File: src/rtl/svo_timing_pkg.sv
// rtl/svo_timing_pkg.sv - shared video timing defaults, derived totals and sink state enum
// Purpose: single source of raster timing defaults for the sink and the encoder.
package svo_timing_pkg;

  typedef enum logic [1:0] {
    HUNT = 2'd0,
    HOLD = 2'd1,
    RUN  = 2'd2
  } state_t;

  localparam int DEF_BITS_PER_PIXEL = 24;
  localparam int DEF_H_ACTIVE       = 640;
  localparam int DEF_H_FP           = 16;
  localparam int DEF_H_SYNC         = 96;
  localparam int DEF_H_BP           = 48;
  localparam int DEF_V_ACTIVE       = 480;
  localparam int DEF_V_FP           = 10;
  localparam int DEF_V_SYNC         = 2;
  localparam int DEF_V_BP           = 33;
  localparam int DEF_SYNC_POL       = 0;

  localparam int HT = DEF_H_ACTIVE + DEF_H_FP + DEF_H_SYNC + DEF_H_BP;
  localparam int VT = DEF_V_ACTIVE + DEF_V_FP + DEF_V_SYNC + DEF_V_BP;

  // Raster counter width; covers totals up to 4096 in either direction.
  localparam int CNT_W = 12;

endpackage

File: src/rtl/svo_raster_counter.sv
// rtl/svo_raster_counter.sv - free-running hcnt/vcnt raster counter with timing decodes
// Ports:
//   clk, resetn         pixel clock, synchronous active-low reset
//   active              hcnt/vcnt inside the visible area
//   origin              first pixel of the frame (hcnt == 0, vcnt == 0)
//   hs_on, vs_on        inside the horizontal / vertical sync pulse
module svo_raster_counter
  import svo_timing_pkg::*;
#(
  parameter int H_ACTIVE = DEF_H_ACTIVE,
  parameter int H_FP     = DEF_H_FP,
  parameter int H_SYNC   = DEF_H_SYNC,
  parameter int H_BP     = DEF_H_BP,
  parameter int V_ACTIVE = DEF_V_ACTIVE,
  parameter int V_FP     = DEF_V_FP,
  parameter int V_SYNC   = DEF_V_SYNC,
  parameter int V_BP     = DEF_V_BP
) (
  input  logic clk,
  input  logic resetn,
  output logic active,
  output logic origin,
  output logic hs_on,
  output logic vs_on
);

  localparam logic [CNT_W-1:0] H_LAST   = CNT_W'(H_ACTIVE + H_FP + H_SYNC + H_BP - 1);
  localparam logic [CNT_W-1:0] V_LAST   = CNT_W'(V_ACTIVE + V_FP + V_SYNC + V_BP - 1);
  localparam logic [CNT_W-1:0] H_ACT    = CNT_W'(H_ACTIVE);
  localparam logic [CNT_W-1:0] V_ACT    = CNT_W'(V_ACTIVE);
  localparam logic [CNT_W-1:0] HS_START = CNT_W'(H_ACTIVE + H_FP);
  localparam logic [CNT_W-1:0] HS_END   = CNT_W'(H_ACTIVE + H_FP + H_SYNC);
  localparam logic [CNT_W-1:0] VS_START = CNT_W'(V_ACTIVE + V_FP);
  localparam logic [CNT_W-1:0] VS_END   = CNT_W'(V_ACTIVE + V_FP + V_SYNC);

  logic [CNT_W-1:0] hcnt;
  logic [CNT_W-1:0] vcnt;

  always_ff @(posedge clk) begin
    if (!resetn) begin
      hcnt <= '0;
      vcnt <= '0;
    end else if (hcnt == H_LAST) begin
      hcnt <= '0;
      vcnt <= (vcnt == V_LAST) ? '0 : vcnt + 1'b1;
    end else begin
      hcnt <= hcnt + 1'b1;
    end
  end

  assign active = (hcnt < H_ACT) && (vcnt < V_ACT);
  assign origin = (hcnt == '0) && (vcnt == '0);
  assign hs_on  = (hcnt >= HS_START) && (hcnt < HS_END);
  assign vs_on  = (vcnt >= VS_START) && (vcnt < VS_END);

endmodule

File: src/rtl/svo_axis_video_sink.sv
// rtl/svo_axis_video_sink.sv - stream-to-raster video sink with SOF alignment and auto-recovery
// Ports:
//   clk, resetn                          pixel clock, synchronous active-low reset
//   in_axis_tvalid/tready/tdata/tuser    pixel stream in, tuser = start of frame
//   vid_rgb, vid_de, vid_hsync, vid_vsync registered raster out (latency 1 from counters)
//   locked                               sink is streaming (RUN)
//   underflow, resync                    one-cycle error pulses, aligned with vid_*
module svo_axis_video_sink
  import svo_timing_pkg::*;
#(
  parameter int SVO_BITS_PER_PIXEL = DEF_BITS_PER_PIXEL,
  parameter int H_ACTIVE           = DEF_H_ACTIVE,
  parameter int H_FP               = DEF_H_FP,
  parameter int H_SYNC             = DEF_H_SYNC,
  parameter int H_BP               = DEF_H_BP,
  parameter int V_ACTIVE           = DEF_V_ACTIVE,
  parameter int V_FP               = DEF_V_FP,
  parameter int V_SYNC             = DEF_V_SYNC,
  parameter int V_BP               = DEF_V_BP,
  parameter int SYNC_POL           = DEF_SYNC_POL
) (
  input  logic                          clk,
  input  logic                          resetn,
  input  logic                          in_axis_tvalid,
  output logic                          in_axis_tready,
  input  logic [SVO_BITS_PER_PIXEL-1:0] in_axis_tdata,
  input  logic                          in_axis_tuser,
  output logic [SVO_BITS_PER_PIXEL-1:0] vid_rgb,
  output logic                          vid_de,
  output logic                          vid_hsync,
  output logic                          vid_vsync,
  output logic                          locked,
  output logic                          underflow,
  output logic                          resync
);

  localparam logic SYNC_LVL = (SYNC_POL != 0);

  logic   active, origin, hs_on, vs_on;
  state_t state, state_nxt;
  logic   disp;
  logic   underflow_nxt, resync_nxt;

  svo_raster_counter #(
    .H_ACTIVE (H_ACTIVE), .H_FP (H_FP), .H_SYNC (H_SYNC), .H_BP (H_BP),
    .V_ACTIVE (V_ACTIVE), .V_FP (V_FP), .V_SYNC (V_SYNC), .V_BP (V_BP)
  ) u_raster (
    .clk    (clk),
    .resetn (resetn),
    .active (active),
    .origin (origin),
    .hs_on  (hs_on),
    .vs_on  (vs_on)
  );

  // disp marks a pixel that is both consumed and shown this cycle; it is only
  // ever set inside active video, so it doubles as the data enable.
  always_comb begin
    state_nxt      = state;
    in_axis_tready = 1'b0;
    disp           = 1'b0;
    underflow_nxt  = 1'b0;
    resync_nxt     = 1'b0;
    case (state)
      HUNT: begin
        // Drain stale pixels but leave the SOF pixel waiting for the origin.
        in_axis_tready = !(in_axis_tvalid && in_axis_tuser);
        if (in_axis_tvalid && in_axis_tuser) state_nxt = HOLD;
      end
      HOLD: begin
        in_axis_tready = origin;
        if (origin && in_axis_tvalid) begin
          disp      = 1'b1;
          state_nxt = RUN;
        end
      end
      RUN: begin
        in_axis_tready = active && !(in_axis_tvalid && in_axis_tuser && !origin);
        // Underflow first: with tvalid low, tuser carries no meaning.
        if (active && !in_axis_tvalid) begin
          underflow_nxt = 1'b1;
          state_nxt     = HUNT;
        end else if (active && in_axis_tuser && !origin) begin
          // Early SOF: keep it in the stream and show it at the next origin.
          resync_nxt = 1'b1;
          state_nxt  = HOLD;
        end else if (origin && !in_axis_tuser) begin
          // Missing SOF: the pixel is already here, so show it, then re-hunt.
          disp       = 1'b1;
          resync_nxt = 1'b1;
          state_nxt  = HUNT;
        end else if (active) begin
          disp = 1'b1;
        end
      end
      default: state_nxt = HUNT;
    endcase
  end

  always_ff @(posedge clk) begin
    if (!resetn) begin
      state     <= HUNT;
      vid_rgb   <= '0;
      vid_de    <= 1'b0;
      vid_hsync <= !SYNC_LVL;
      vid_vsync <= !SYNC_LVL;
      underflow <= 1'b0;
      resync    <= 1'b0;
    end else begin
      state     <= state_nxt;
      vid_rgb   <= disp ? in_axis_tdata : '0;
      vid_de    <= disp;
      vid_hsync <= hs_on ? SYNC_LVL : !SYNC_LVL;
      vid_vsync <= vs_on ? SYNC_LVL : !SYNC_LVL;
      underflow <= underflow_nxt;
      resync    <= resync_nxt;
    end
  end

  assign locked = (state == RUN);

endmodule
File: config.mk
export PLATFORM = asap7
export DESIGN_NAME = svo_axis_video_sink
export DESIGN_NICKNAME = d
export VERILOG_FILES = /design/src/rtl/svo_timing_pkg.sv /design/src/rtl/svo_raster_counter.sv /design/src/rtl/svo_axis_video_sink.sv
export SDC_FILE = /design/constraint.sdc
export NUM_CORES = 1
export LEC_CHECK = 0
export ABC_CLOCK_PERIOD_IN_PS = 679
export BUFFER_PORTS_ARGS = -buffer_cell BUFx2_ASAP7_75t_R
export CORE_MARGIN = 2
export CORE_UTILIZATION = 40
export CORNER = TC
export CTS_CLUSTER_DIAMETER = 20
export DETAILED_ROUTE_END_ITERATION = 7
export GPL_ROUTABILITY_DRIVEN = 0
export PLACE_DENSITY = 0.62
export SKIP_LAST_GASP = 1
export SYNTH_ARGS = -nofsm -noshare
export SYNTH_HDL_FRONTEND = slang
export SYNTH_SLANG_ARGS = --single-unit
File: constraint.sdc
# times in ps, capacitances in fF
create_clock -name clk -period 679 [get_ports clk]
set_input_delay 101.85 -clock clk [delete_from_list [all_inputs] [get_ports clk]]
set_output_delay 101.85 -clock clk [all_outputs]
set_load 2 [all_outputs]
# Yosys cells after proc, flatten, opt, wreduce, memory -nomap -nowiden
# Cells that the tools add are included.
[totals]
ff_bits = 55
in_bits = 28
out_inout_bits = 31
wordCells = 70
[op_classes]
addsub = 2
n_lt_le_gt_ge = 6
eq_ne = 7
mux = 19
bitwise_logic = 2
reduce_logical = 25
[ops]
columns = ["op", "n"]
rows = [
  ["adder 12 x 1 -> 12 bit, second input constant", 2],
  ["equality test 12 x 10 -> 1 bit, second input constant", 2],
  ["logical NOT 12 bit", 2],
  ["less-than comparator 12 x 10 -> 1 bit, second input constant", 2],
  ["less-than comparator 12 x 9 -> 1 bit, second input constant", 2],
  [">= comparator 12 x 10 -> 1 bit, second input constant", 1],
  [">= comparator 12 x 9 -> 1 bit, second input constant", 1],
  ["logical AND 1 bit", 12],
  ["two-way mux 12 bit", 1],
  ["two-way mux 1 bit", 10],
  ["two-way mux 2 bit", 5],
  ["one-hot mux 2 bit (3 select lines)", 1],
  ["logical NOT 1 bit", 5],
  ["!= test 2 bit, second input constant", 2],
  ["!= test 4 x 1 -> 1 bit, second input constant", 1],
  ["AND reduction 2 bit", 2],
  ["one-hot mux 1 bit (3 select lines)", 1],
  ["AND reduction 3 bit", 1],
  ["OR reduction 3 bit", 1],
  ["equality test 2 x 1 -> 1 bit, second input constant", 1],
  ["equality test 2 bit, second input constant", 1],
  ["logical NOT 2 bit", 1],
  ["NOT 1 bit", 2],
  ["one-hot mux 1 bit (2 select lines)", 1],
  ["OR reduction 2 bit", 1],
]

# Longest topological paths before layout
# Gate-level depths: netlist of run 1.
[logic_depth]
depth_word = 8
ltp_mapped = 9
mapped_depth_nobuf = 6

# Modules after synthesis
# From an unflattened synthesis of run 1, not the netlist that was laid out.
[unflattened]
cells_unflattened = 262
area_unflattened_um2 = 34.759
[modules_own_cells]
columns = ["mod", "instances", "cells_each", "area_per_inst_um2", "seq_area_each_um2"]
rows = [
  ["svo_raster_counter", 1, 134, 17.671, 6.998],
  ["svo_axis_video_sink", 1, 128, 17.088, 9.040],
]

# Worst setup path before layout of run 1
# Ideal clock, no wire load.
[synth_timing]
kind = "register to output"
from = "register u_raster.hcnt[6]"
to = "output in_axis_tready"
arrival_time_ps = 230.1
required_ps = 577.2
setup_slack_ps = 347.1
path_stages_with_launch = 7
n_path_buf = 0
cell_sequence = "DFFHQNx1 AND5x2 AND3x1 NAND2x1 OA21x2 INVx1 AO32x1"
[synth_between]
elab_chain_cells = 7
word_cells_on_any_way = 9
cone_classes = "1 x order compare; 1 x mux; 7 x reduce/logical"
[synth_lines]
columns = ["element", "line", "rtl"]
rows = [
  ["start: declaration", "svo_raster_counter.sv:36", "logic [CNT_W-1:0] hcnt;"],
  ["start signal: assignment", "svo_raster_counter.sv:47", "hcnt <= hcnt + 1'b1;"],
  ["branches (longest 6 deep; another with less-than comparator 12 x 10 -> 1 bit)", "-", ""],
  ["one-hot mux 1 bit (3 select lines) *", "svo_axis_video_sink.sv:64", "case (state)"],
  ["end: declaration", "svo_axis_video_sink.sv:25", "output logic in_axis_tready,"],
]
# Every way passes the cells marked *.

# Final worst setup path of run 1
[layout_timing]
from = "register u_raster.hcnt[5]"
to = "output in_axis_tready"
# The elaborated chain is that of the path after synthesis.

==> run summary, run 1 <==
On the worst path, the slowest cell contributes a delay of ~85 ps. The routed wire length came out at ~610 microns. The path length in cells of the critical path came out at 7. The register clock-pin slew on the reported worst setup and hold paths is 48 ps. The critical path starts at u_raster.hcnt[5]$_SDFF_PP0_. The total number of nets in the final design is between 300 and 400. Counting instances in the post-synthesis netlist gives the leading cell types as DFFHQNx1 (55), AND2x2 (42), INVx1 (41), AND3x1 (22), NAND2x1 (15). The row count is 33. The average instance in the mapped netlist occupies 0.133 sq um. The worst setup path is captured at a primary output.

Setup violations remaining at the end of the flow were counted as 0. The detailed-route wire length per cell is around 1.6 microns. The quantity of I/O buffers inserted on ports is between 50 and 60. The run finished with clean final reports. The pin count of the biggest net entering global routing is 26. The worst path in the final design needs a cycle of 434 ps, including I/O delays and setup. The worst setup path is launched from a register.

For this design, the sink count on the clock tree is between 50 and 60. After clock tree synthesis, the repair step resized 0 gates. After synthesis, the share of flip-flops with an asynchronous set or reset is 0%. The via count of the first global-routing pass is just over 2000. The combined buffer and inverter count along the critical path came out at 2. The slowest stage of the critical path is the DFFHQNx1 cell.

By area the synthesized netlist is led by DFFHQNx1 (47%), AND2x2 (11%), AND3x1 (5.7%), INVx1 (5.3%), NAND2x1 (3.9%). The floorplan step set the die height to roughly 13 microns. The setup TNS came out at 0 ps. The biggest area contributor in the post-synthesis netlist is DFFHQNx1. The HPWL reported at the end of detailed placement came out at roughly 480 microns. The initial standard-cell utilization of the core is a little over two fifths.

The synthesized instance count is roughly 260. The cell depth of the worst flop-to-flop path is 5. The insertion delay to the later sink of the worst-skew pair came out at ~60 ps. The maximum net fanout on the critical path came out at 7. STA puts the critical path data required time at 577 ps. Headroom to the max-slew limit came out at approximately three quarters. Of the available clock period, the critical path in the final layout requires a little under two thirds. Setup repair after global routing left no endpoint under its margin. The number of distinct library cells after synthesis came out at 27. For this run, the leading register cell type out of synthesis is DFFHQNx1.

The area growth from synthesis to layout is 18.3%. The tool flagged a number of max-cap violations equal to 0. Walking the worst path, the cells encountered are AND5x2 -> AND3x1 -> NAND2x1 -> OA21x2 -> INVx1 -> AO32x1 -> BUFx2. The core area is approximately 81 sq um. TritonCTS built the clock tree. In this run the deepest clock path goes through 2 buffers. The critical path data arrival time is about 330 ps. When the netlist entered floorplanning its net count stood at about 280. The dominant cell by count in the synthesized netlist is DFFHQNx1. The post-layout utilization of the core is 49.5%. The post-synthesis sequential element count came out at 55. The average via count per standard cell came out at between 5 and 6. In the routed design, unresolved DRC markers number 0. The number of buffers created by CTS is 5.

The critical path is of the reg2out type. The die outline width is between 10 and 15 microns. The buffer count from post-CTS setup fixing came out at 0. The count of nets left with antenna violations after detail routing came out at 0. The sequential element share of the synthesized area came out at roughly 47%. The startpoint identified for the worst register-to-register timing path is u_raster.hcnt[0]$_SDFF_PP0_. The worst hold path was traced through 2 stages. After synthesis the cells add up to between 30 and 40 sq um. In this run the power density over the cells is 4480 nW/um^2. The final setup skew is 6.66 ps. The final-report hold violation count is 0. The overall via count from detail_route came out at approximately 2100. The first TritonRoute pass finished after 3 iterations.

The maximum clock frequency came out at roughly 2300 MHz. In this run the count of I/O pins placed on the die edge is just under 60. The total overflow reported by the global router is 0. The global-route usage over all layers is 4.30%. The first global-routing pass estimated just over 1000 microns of wire. The count of inserted antenna diode cells came out at 0. The class of the tightest hold or removal check is in2reg. The share of final-layout standard cells stronger than drive strength 1 came out at ~42%.

The number of max-slew violations in the final report came out at 0. The number of hold-repair buffers added at the cts stage came out at 0. The total die area is 175 sq um. IR analysis of the VDD net gives a maximum drop of ~0.0012 V. The pin slew with the least headroom to its limit came out at 81.5 ps.

Of the post-synthesis cell area, the dominant cell type holds a little under half. The cell sitting at the root of the clock tree is a BUFx2. The first-iteration detailed-routing DRC count came out at 29. In this run the static leakage power is 38.6 nW. The clock tree synthesis step divided the H-tree into 2 levels. Grouping stages by cell kind, the critical path spends the most delay in simple AND/OR/NAND/NOR gates.

The number of warnings printed during yosys synthesis came out at 1. The startpoint identified for the worst hold timing path is in_axis_tdata[9].
[layout by cell type (no fill, tap or decap), drive strengths merged]
| master | count |
|---|---|
| OR2 | 6 |
| XOR2 | 6 |
| DFFHQN | 55 |
| AND2 | 44 |
| OA21 | 3 |
| OR5 | 8 |
| XNOR2 | 4 |
| AND4 | 4 |
| NOR2 | 6 |
| OR3 | 6 |
| NAND2 | 15 |
| INV | 42 |
| OAI21 | 6 |
| AND5 | 2 |
| OR4 | 4 |
| AND3 | 22 |
| AO21 | 7 |
| AO32 | 2 |
| AOI211 | 1 |
| BUF | 64 |
| NOR3 | 2 |
| OA211 | 4 |
[cell families after synthesis]
group | Yosys count | synth area share [%]
simple gates | 119 | 33.1
flops | 55 | 47.2
buf+inv | 49 | 7.68
compound gates | 23 | 7.33
xor+xnor | 10 | 4.72
[metrics by stage]
step	setup slack, ps	cell area [sq um]	total power, mW	cells	hold WS (ps)
floorplan	347	34.0	0.126	256	69.1
global placement	322	39.3	0.132	372	73.6
detailed placement	319	39.3	0.132	372	74.6
CTS	246	40.2	0.182	379	51.1
global route	230	40.2	0.186	379	46.6
finish	245	40.2	0.180	379	53.2
[state kept, by name, indices dropped and copies added, names as in the netlist]
name           cells
vid_rgb           24
u_raster.hcnt     12
u_raster.vcnt     12
state              2
resync             1
underflow          1
vid_de             1
vid_hsync          1
vid_vsync          1
[power breakdown]
group	internal [mW]	total, mW	switching [mW]
registers	0.100	0.103	0.00273
logic	0.0131	0.0246	0.0114
clock network	0.0228	0.0526	0.0298
[final timing paths]
kind / end / slack [ps]
worst min register to register: u_raster.hcnt[3]$_SDFF_PP0_ / 74
worst max register to register: u_raster.vcnt[11]$_SDFFE_PN0P_ / 320
worst min-delay path: vid_rgb[9]$_SDFF_PN0_ / 53
worst max-delay path: in_axis_tready / 245
[per-layer routing]
| layer | vias up | global-route usage [%] | routed length, microns |
|---|---|---|---|
| M2 | 1053 | 10.8 | 290 |
| M1 | 939 | - | - |
| M6 | 0 | 0 | 0 |
| M3 | 107 | 7.28 | 242 |
| M4 | 25 | 1.79 | 53 |
| M7 | - | 0 | 0 |
| M5 | 2 | 1.26 | 18 |
[layout make-up]
type                            count  area [sq um]
Multi-Input combinational cell    152          15.4
Inverter                           41          1.79
Clock buffer                        6         0.802
Sequential cell                    55          16.0
Fill cell                         456          41.1
Tap cell                           66          1.92
Timing Repair Buffer               58          4.23
Clock inverter                      1        0.0729
Note: power is estimated with default switching activity, not from simulation.
==> run 2, diff against run 1 <==
ABC_AREA = 1   (was unset)
ABC_CLOCK_PERIOD_IN_PS = 410   (was 679)
PLACE_DENSITY = 0.61   (was 0.62)
clock period = 410 ps   (was 679 ps; I/O delays follow)
==> run 2 against run 1 <==
Against the previous run:
- routed wire length grew 28%
- worst hold slack lost 45 ps
- global-route usage grew 0.17 points
- utilization grew 2.4 points
- largest power group unchanged
- critical path type unchanged
- die area grew 17%
- final cell count grew 32%
- synthesized area grew 25%
- via count grew 29%
- non-clock buffer count grew 41
- flip-flop and latch count is the same
- sequential share of layout area shrank 9.3 points
- sequential power grew 74%
==> run summary, run 2 <==
For this run, the top clock speed supported by timing is approximately 2500 MHz. The vertical extent of the die came to 14.3 microns (+8.2%). The row count came to 37 (+12%). The class of the tightest hold or removal check is in2reg.

The DRC violation count after routing came out at 0 (unchanged). The worst slack at placement is 71.2 ps (-247 ps). The flow ran to the end, and the final reports show no timing, DRC or antenna violations. The first-iteration detailed-routing DRC count is 14 (-52%).

The final-report hold violation count came out at 0 (unchanged). The quantity of I/O buffers inserted on ports is 58 (unchanged). In the synthesized netlist, the cells that appear most often are INVx1 (57), DFFHQNx1 (55), NOR2x1 (27), NAND2x1 (24), AND2x2 (21).

For this run, the leading register cell type out of synthesis is DFFHQNx1. The largest registers in the layout are vid_rgb (24), u_raster.hcnt (12), u_raster.vcnt (12). The critical path data arrival time is 336 ps (+3 ps).

The pin count of the biggest net entering global routing is 26 (unchanged). The setup TNS came to 0 ps (unchanged). The final critical-path setup slack was 12.9 ps (-232 ps). Sorting the synthesized cells by area gives the leading types as DFFHQNx1 (38%), AND2x4 (6.5%), INVx1 (5.9%), NOR2x1 (5.6%), NAND2x1 (4.9%). The TritonCTS sink count came out at 55 (unchanged). The initial standard-cell utilization of the core was 41.7% (-0.13 points).

The final design instance area without fill is 52.9 sq um (+32%). The number of inserted filler cells in the final layout came out at 520 (+14%). The pin slew with the least headroom to its limit is 118 ps (+36.7 ps). The most numerous cell type found on the critical path is NOR2x2.

The total number of nets in the final design came out at 455 (+33%). The iteration count of the initial detailed-routing pass is 3 (unchanged). The static leakage came out at 55.5 nW (+44%). The TritonCTS clock tree is done. The total overflow reported by the global router was 0 (unchanged). The worst hold path begins at in_axis_tdata[4]. The total die area was 205 sq um (+17%). The detailed-route wire length per cell is 1.55 microns (-3.2%).

The register ranked first by flip-flop count is vid_rgb. The HPWL reported at the end of detailed placement is 598 microns (+25%). The number of distinct library cells after synthesis is 30 (+11%). The mean cell area of the mapped netlist came to 0.129 sq um (-3.0%). The final setup skew came out at 10.4 ps (+3.74 ps). The synthesized net count is 358 (+26%). The count of max-cap constraint violations came out at 0 (unchanged).

The die outline width is 14.3 microns (+8.2%). The maximum clock insertion buffer count is 2 (unchanged). The placed standard-cell area was 47.6 sq um (+21%).

The via count of the first global-routing pass is 2435 (+17%). The tree is rooted in a BUFx2. The share of final-layout standard cells stronger than drive strength 1 came out at 47.7% (+5.2 points). In the post-synthesis netlist, the cell with the most instances is INVx1. The count of final setup violators came out at 0 (unchanged). Setup repair after global routing could not meet its margin everywhere. The core area came out at 102 sq um (+25%). The combined buffer and inverter count along the critical path was 1 (-1). The sum of M3 wire segment lengths after detailed routing came to 334 microns (+38%). The family of cells with the greatest summed delay on the critical path is simple AND/OR/NAND/NOR gates. The overall via count from detail_route was 2750 (+29%). The endpoint required time on the critical path came out at 349 ps (-229 ps). The average via count per standard cell came out at 5.48 (-2.3%). The maximum vdd ir drop came out at 0.00293 V (+150%). The wire length on M4 was 61 microns (+15%). The startpoint type of the worst setup path is a register.

The share of Yosys cell area claimed by the top area cell type is 37.7% (-9.4 points). The flip-flop count of the largest register, all copies and words added is 24 (unchanged). The count of inserted antenna diode cells came out at 0 (unchanged). The number of max-slew violations in the final report came to 0 (unchanged).

The wire length of the first global-routing pass came out at 1210 microns (+20%). The critical path starts at u_raster.vcnt[8]$_SDFFE_PN0P_. The sequential element share of the synthesized area came out at 37.7% (-9.4 points). The maximum net fanout on the critical path came out at 5 (-2). The H-tree depth is 2 (unchanged). The number of warnings printed during yosys synthesis was 1 (unchanged).

The fraction of registers with async set or reset after synthesis is 0% (unchanged). The critical path is of the reg2out type. The insertion delay to the later sink of the worst-skew pair is 65 ps (+5 ps).

The slowest stage of the critical path is the DFFHQNx2 cell. The number of buffers created by CTS is 5 (unchanged). The global-route usage over all layers came out at 4.48% (+0.17 points). The post-layout utilization of the core came to 51.9% (+2.4 points).

The areal power density over the cells was 6790 nW/um^2 (+52%). The cell accounting for the most synthesized area is DFFHQNx1. Leaving out fill and tap cells, the most frequent cell in the layout is BUFx2.

The post-layout minimum cycle time is ~400 ps. The signed area change from the synthesized netlist to the final layout is 24.5%. The post-route fraction of the period consumed by the critical path came out at roughly 97%. The routed wire length was 776 microns (+28%).

The number of ports placed on the die boundary came to 59 (unchanged). Walking the worst path, the cells encountered are NAND2x2 -> NOR2x2 -> NAND2x2 -> NOR2x2 -> AOI21x1 -> NOR2x2 -> OA21x2 -> OR3x1 -> BUFx3. The M2 layer wirelength in the final routing came out at 357 microns (+23%).

The register clock-pin slew on the reported worst setup and hold paths is 60 ps (+12 ps). The area of the mapped netlist is 42.5 sq um (+25%). The critical path's largest stage delay came out at 89 ps (+4 ps). In the layout the commonest cells are BUFx2 (67), INVx1 (56), DFFHQNx1 (47). STA classifies the critical path endpoint as a primary output. The synthesized instance count is 330 (+29%). The post-synthesis sequential element count was 55 (unchanged). The headroom to the max-slew limit is 63.1% (-11 points). The count of nets left with antenna violations after detail routing came out at 0 (unchanged). The launching point of the worst reg2reg path is u_raster.vcnt[8]$_SDFFE_PN0P_.
==> run 2: per-layer routing <==
layer / vias to the layer above / part of all wire (%) / track usage, %
M1: 1205 / - / -
M7: - / 0 / 0
M2: 1416 / 46 / 11.4
M6: 0 / 0 / 0
M5: 0 / 2.8 / 1.10
M3: 113 / 43 / 7.71
M4: 16 / 7.9 / 1.74
==> run 2: path summary, 6_finish.rpt <==
kind	cells past startpoint	slack, ps	end
max	9	13	in_axis_tready
min	2	8	vid_rgb[4]$_SDFF_PN0_
min reg2reg	1	61	u_raster.vcnt[6]$_SDFFE_PN0P_
max reg2reg	9	67	vid_rgb[9]$_SDFF_PN0_
==> run 2: stage by stage <==
stage,cells,power [mW],hold slack (ps)
finish,502,0.359,7.67
global route,502,0.373,-0.279
CTS,463,0.360,4.49
floorplan,330,0.250,62.0
detailed placement,454,0.267,64.5
global placement,454,0.266,63.9
==> run 2: cell families after synthesis <==
kind of cell	share of synthesized area (%)
AND/OR/NAND/NOR	38.4
buffers and inverters	10.0
flip-flops	37.7
AO/OA/AOI/OAI	12.0
XOR/XNOR	1.89
==> run 2: layout make-up <==
| type | count | area (sq um) | area share (%) |
|---|---|---|---|
| well taps | 74 | 2.16 | 4.08 |
| clock inverters | 2 | 0.642 | 1.21 |
| inverters | 64 | 2.95 | 5.57 |
| multi-input cells | 202 | 22.4 | 42.4 |
| clock buffers | 6 | 0.802 | 1.52 |
| flip-flops and latches | 55 | 16.2 | 30.5 |
| repair buffers | 99 | 7.76 | 14.7 |
==> run 2: what timing repair did <==
action                     CTS  global route
hold endpoints to repair     0             5
pin swaps                    1            13
setup buffers                1            34
gates resized for setup      5             9
setup endpoints to repair    1             1
hold buffers                 0             5
==> run 2: power by group <==
part           switching [mW]  internal, mW
sequential            0.00534         0.173
clock                  0.0573        0.0408
combinational          0.0420        0.0402
==> run 3, diff against run 2 <==
--- a/constraint.sdc
+++ b/constraint.sdc
@@ -4,2 +4,2 @@
 set_output_delay 61.5 -clock clk [all_outputs]
-set_load 2 [all_outputs]
+set_load 0.5 [all_outputs]
==> run 3 against run 2 <==
Against the previous run:
- worst hold slack got worse by 1.0 ps
- critical path type unchanged
- combinational power fell by 8.0%
- via count fell by 4.7%
==> run summary, run 3 (synthesis gave the netlist of run 2 again) <==
The global-route usage over all layers is 4.46% (-0.013 points). The final design instance area without fill came out at 51.1 sq um (-3.4%). The setup TNS came out at 0 ps (unchanged). The final critical-path setup slack came out at 9.99 ps (-2.88 ps). The areal power density over the cells is 6920 nW/um^2 (+1.9%). The placed standard-cell area came out at 47.6 sq um (unchanged). The final-report hold violation count was 0 (unchanged).

Walking the worst path, the cells encountered are NAND2x2 -> NOR2x2 -> NAND2x2 -> NOR2x2 -> AOI21x1 -> NOR2x2 -> OA21x2 -> OR3x1 -> BUFx2. The post-layout minimum cycle time is 400 ps (+2.88 ps). The count of nets left with antenna violations after detail routing is 0 (unchanged). The total overflow reported by the global router is 0 (unchanged).

The first-iteration detailed-routing DRC count came out at 49 (+35). The H-tree depth came out at 2 (unchanged). The HPWL reported at the end of detailed placement is 588 microns (-1.6%). CTS placed an instance of BUFx2 at the clock tree root. The initial standard-cell utilization of the core was 41.7% (unchanged). The critical path's largest stage delay was 92 ps (+3 ps). The quantity of I/O buffers inserted on ports was 58 (unchanged). The pin count of the biggest net entering global routing was 26 (unchanged). The number of max-slew violations in the final report came to 0 (unchanged). The hold path depth came out at 2 (unchanged).

The flow ran to the end, and the final reports show no timing, DRC or antenna violations. STA classifies the critical path endpoint as a primary output. The row count is 37 (unchanged). The total number of nets in the final design was 439 (-3.5%). vid_rgb holds more flip-flops than any other register. The overall via count from detail_route came to 2620 (-4.7%). The number of ports placed on the die boundary came out at 59 (unchanged). The die outline width came out at 14.3 microns (unchanged).

The core area is 102 sq um (unchanged). The total power draw is 354 uW (-1.6%). The count of inserted antenna diode cells is 0 (unchanged). The total die area is 205 sq um (unchanged). The maximum clock insertion buffer count is 2 (unchanged). The flip-flop count of the largest register, all copies and words added was 24 (unchanged). The startpoint identified for the worst hold timing path is in_axis_tdata[2].

The launching point of the worst reg2reg path is u_raster.hcnt[9]$_SDFF_PP0_. The count of final setup violators is 0 (unchanged). The TritonCTS sink count came out at 55 (unchanged). The critical path data arrival time came out at 339 ps (+3 ps). The number of buffers created by CTS came out at 5 (unchanged).

The count of max-cap constraint violations was 0 (unchanged). The worst flop-to-flop path endpoint is vid_rgb[10]$_SDFF_PN0_. By startpoint and endpoint, the worst setup path is classified as reg2out.

The post-route fraction of the period consumed by the critical path came out at 97.6% (+0.70 points). STA classifies the critical path startpoint as a register. The final setup skew came to 8.13 ps (-2.27 ps). Among all stages on the critical path, the largest delay is contributed by DFFHQNx2.

The signed area change from the synthesized netlist to the final layout came out at 20.2%. The average via count per standard cell is 5.39 (-1.6%). The library cells used most frequently in the layout, excluding fill and tap cells, are BUFx2 (70), INVx1 (56), DFFHQNx1 (48). The vertical extent of the die came out at 14.3 microns (unchanged). On the critical path the largest part of the delay comes from simple AND/OR/NAND/NOR gates. The insertion delay to the later sink of the worst-skew pair came out at 64 ps (-2 ps). The share of final-layout standard cells stronger than drive strength 1 came to 44.4% (-3.2 points). The iteration count of the initial detailed-routing pass is 4 (+1).

The maximum net fanout on the critical path came out at 7 (+2). The wire length of the first global-routing pass came to 1220 microns (+0.66%). The cell depth of the worst flop-to-flop path came to 9 (unchanged). The maximum vdd ir drop is 0.00284 V (-3.1%). The TritonCTS clock tree is done. The endpoint required time on the critical path came out at 349 ps (about the same).

The detailed-route wire length per cell is 1.53 microns (-0.83%). The DRC violation count after routing came out at 0 (unchanged). The via count of the first global-routing pass came out at 2446 (+0.45%). The setup slack of the most critical reg-to-reg path came to 67 ps (about the same).

The routed wire length is 745 microns (-4.0%). The path length in cells of the critical path is 9 (unchanged). The path with the worst hold slack has its endpoint at vid_rgb[2]$_SDFF_PN0_. The register clock-pin slew on the reported worst setup and hold paths was 58 ps (-2 ps). Setup repair after global routing could not meet its margin everywhere. The maximum clock frequency came to 2500 MHz (-0.72%).

The number of inserted filler cells in the final layout is 519 (-0.19%). The class of the tightest hold or removal check is in2reg. The worst slack at placement came out at 71.0 ps (-0.195 ps). The static leakage is 51.8 nW (-6.6%). The pin slew with the least headroom to its limit is 117 ps (-1.17 ps). The largest registers in the layout are vid_rgb (24), u_raster.hcnt (12), u_raster.vcnt (12).

Leaving out fill and tap cells, the most frequent cell in the layout is BUFx2. The headroom to the max-slew limit was 63.4% (+0.37 points). The combined buffer and inverter count along the critical path came to 1 (unchanged). Among the stages of the critical path, the cell type that occurs most often is NOR2x2.
-- run 3: area by class of cell --
cell class | count | area (sq um) | area share [%]
clock buffer | 6 | 0.802 | 1.57
timing repair buffer | 83 | 6.37 | 12.5
clock inverter | 2 | 0.467 | 0.913
inverter | 64 | 2.95 | 5.76
multi-input combinational | 202 | 22.2 | 43.5
tap | 74 | 2.16 | 4.22
sequential | 55 | 16.1 | 31.6
-- run 3: metal layers --
| layer | track usage, % | vias up | share of wire [%] | routed length (microns) |
|---|---|---|---|---|
| M1 | - | 1173 | - | - |
| M2 | 11.4 | 1332 | 49 | 366 |
| M3 | 7.62 | 99 | 41 | 309 |
| M4 | 1.68 | 16 | 6.7 | 50 |
| M5 | 1.14 | 0 | 2.7 | 20 |
| M6 | 0 | 0 | 0 | 0 |
| M7 | 0 | - | 0 | 0 |
-- run 3: power breakdown --
group | leakage [nW] | internal, mW | switching [mW]
Clock | 1.39 | 0.0411 | 0.0580
Sequential | 12.4 | 0.173 | 0.00534
Combinational | 38.0 | 0.0393 | 0.0364
-- run 3: per-stage QoR --
step                util (%)  hold slack [ps]  cells
floorplan                  -             62.0    330
global placement        46.7             64.0    454
detailed placement      46.7             64.3    454
CTS                     48.5             3.65    467
global route            50.1            0.779    486
finish                  50.1             6.66    486
-- run 3: worst max-delay path by stage --
| stage | start | slack [ps] | end |
|---|---|---|---|
| 6_report | u_raster.vcnt[8]$_SDFFE_PN0P_ | 10 | in_axis_tready |
| 5_1_grt | u_raster.vcnt[8]$_SDFFE_PN0P_ | -6 | in_axis_tready |
| 4_1_cts | u_raster.hcnt[8]$_SDFF_PP0_ | 0.5 | in_axis_tready |
| 3_5_place_dp | u_raster.vcnt[8]$_SDFFE_PN0P_ | 71 | vid_rgb[11]$_SDFF_PN0_ |
| 3_3_place_gp | u_raster.vcnt[8]$_SDFFE_PN0P_ | 77 | vid_rgb[9]$_SDFF_PN0_ |
| 2_1_floorplan | u_raster.vcnt[1]$_SDFFE_PN0P_ | 113 | in_axis_tready |
-- run 3: worst register-to-register path, stage by stage (launching register included) --
cell      delay [ps]
DFFHQNx2          91
NOR2x2            23
NOR2x1            17
NAND3x1           23
NOR2x2            21
BUFx3             23
AOI21x1           16
AOI22x1           19
NOR2x2            59
AND2x2            40
-- run 3: what timing repair did --
action                                 4_1_cts  5_1_grt
setup endpoints to repair                    1        1
pin swaps                                    0        6
setup buffers                                5       12
hold buffers                                 0        7
endpoints found under the hold margin        0        7
resized for setup                            6        2
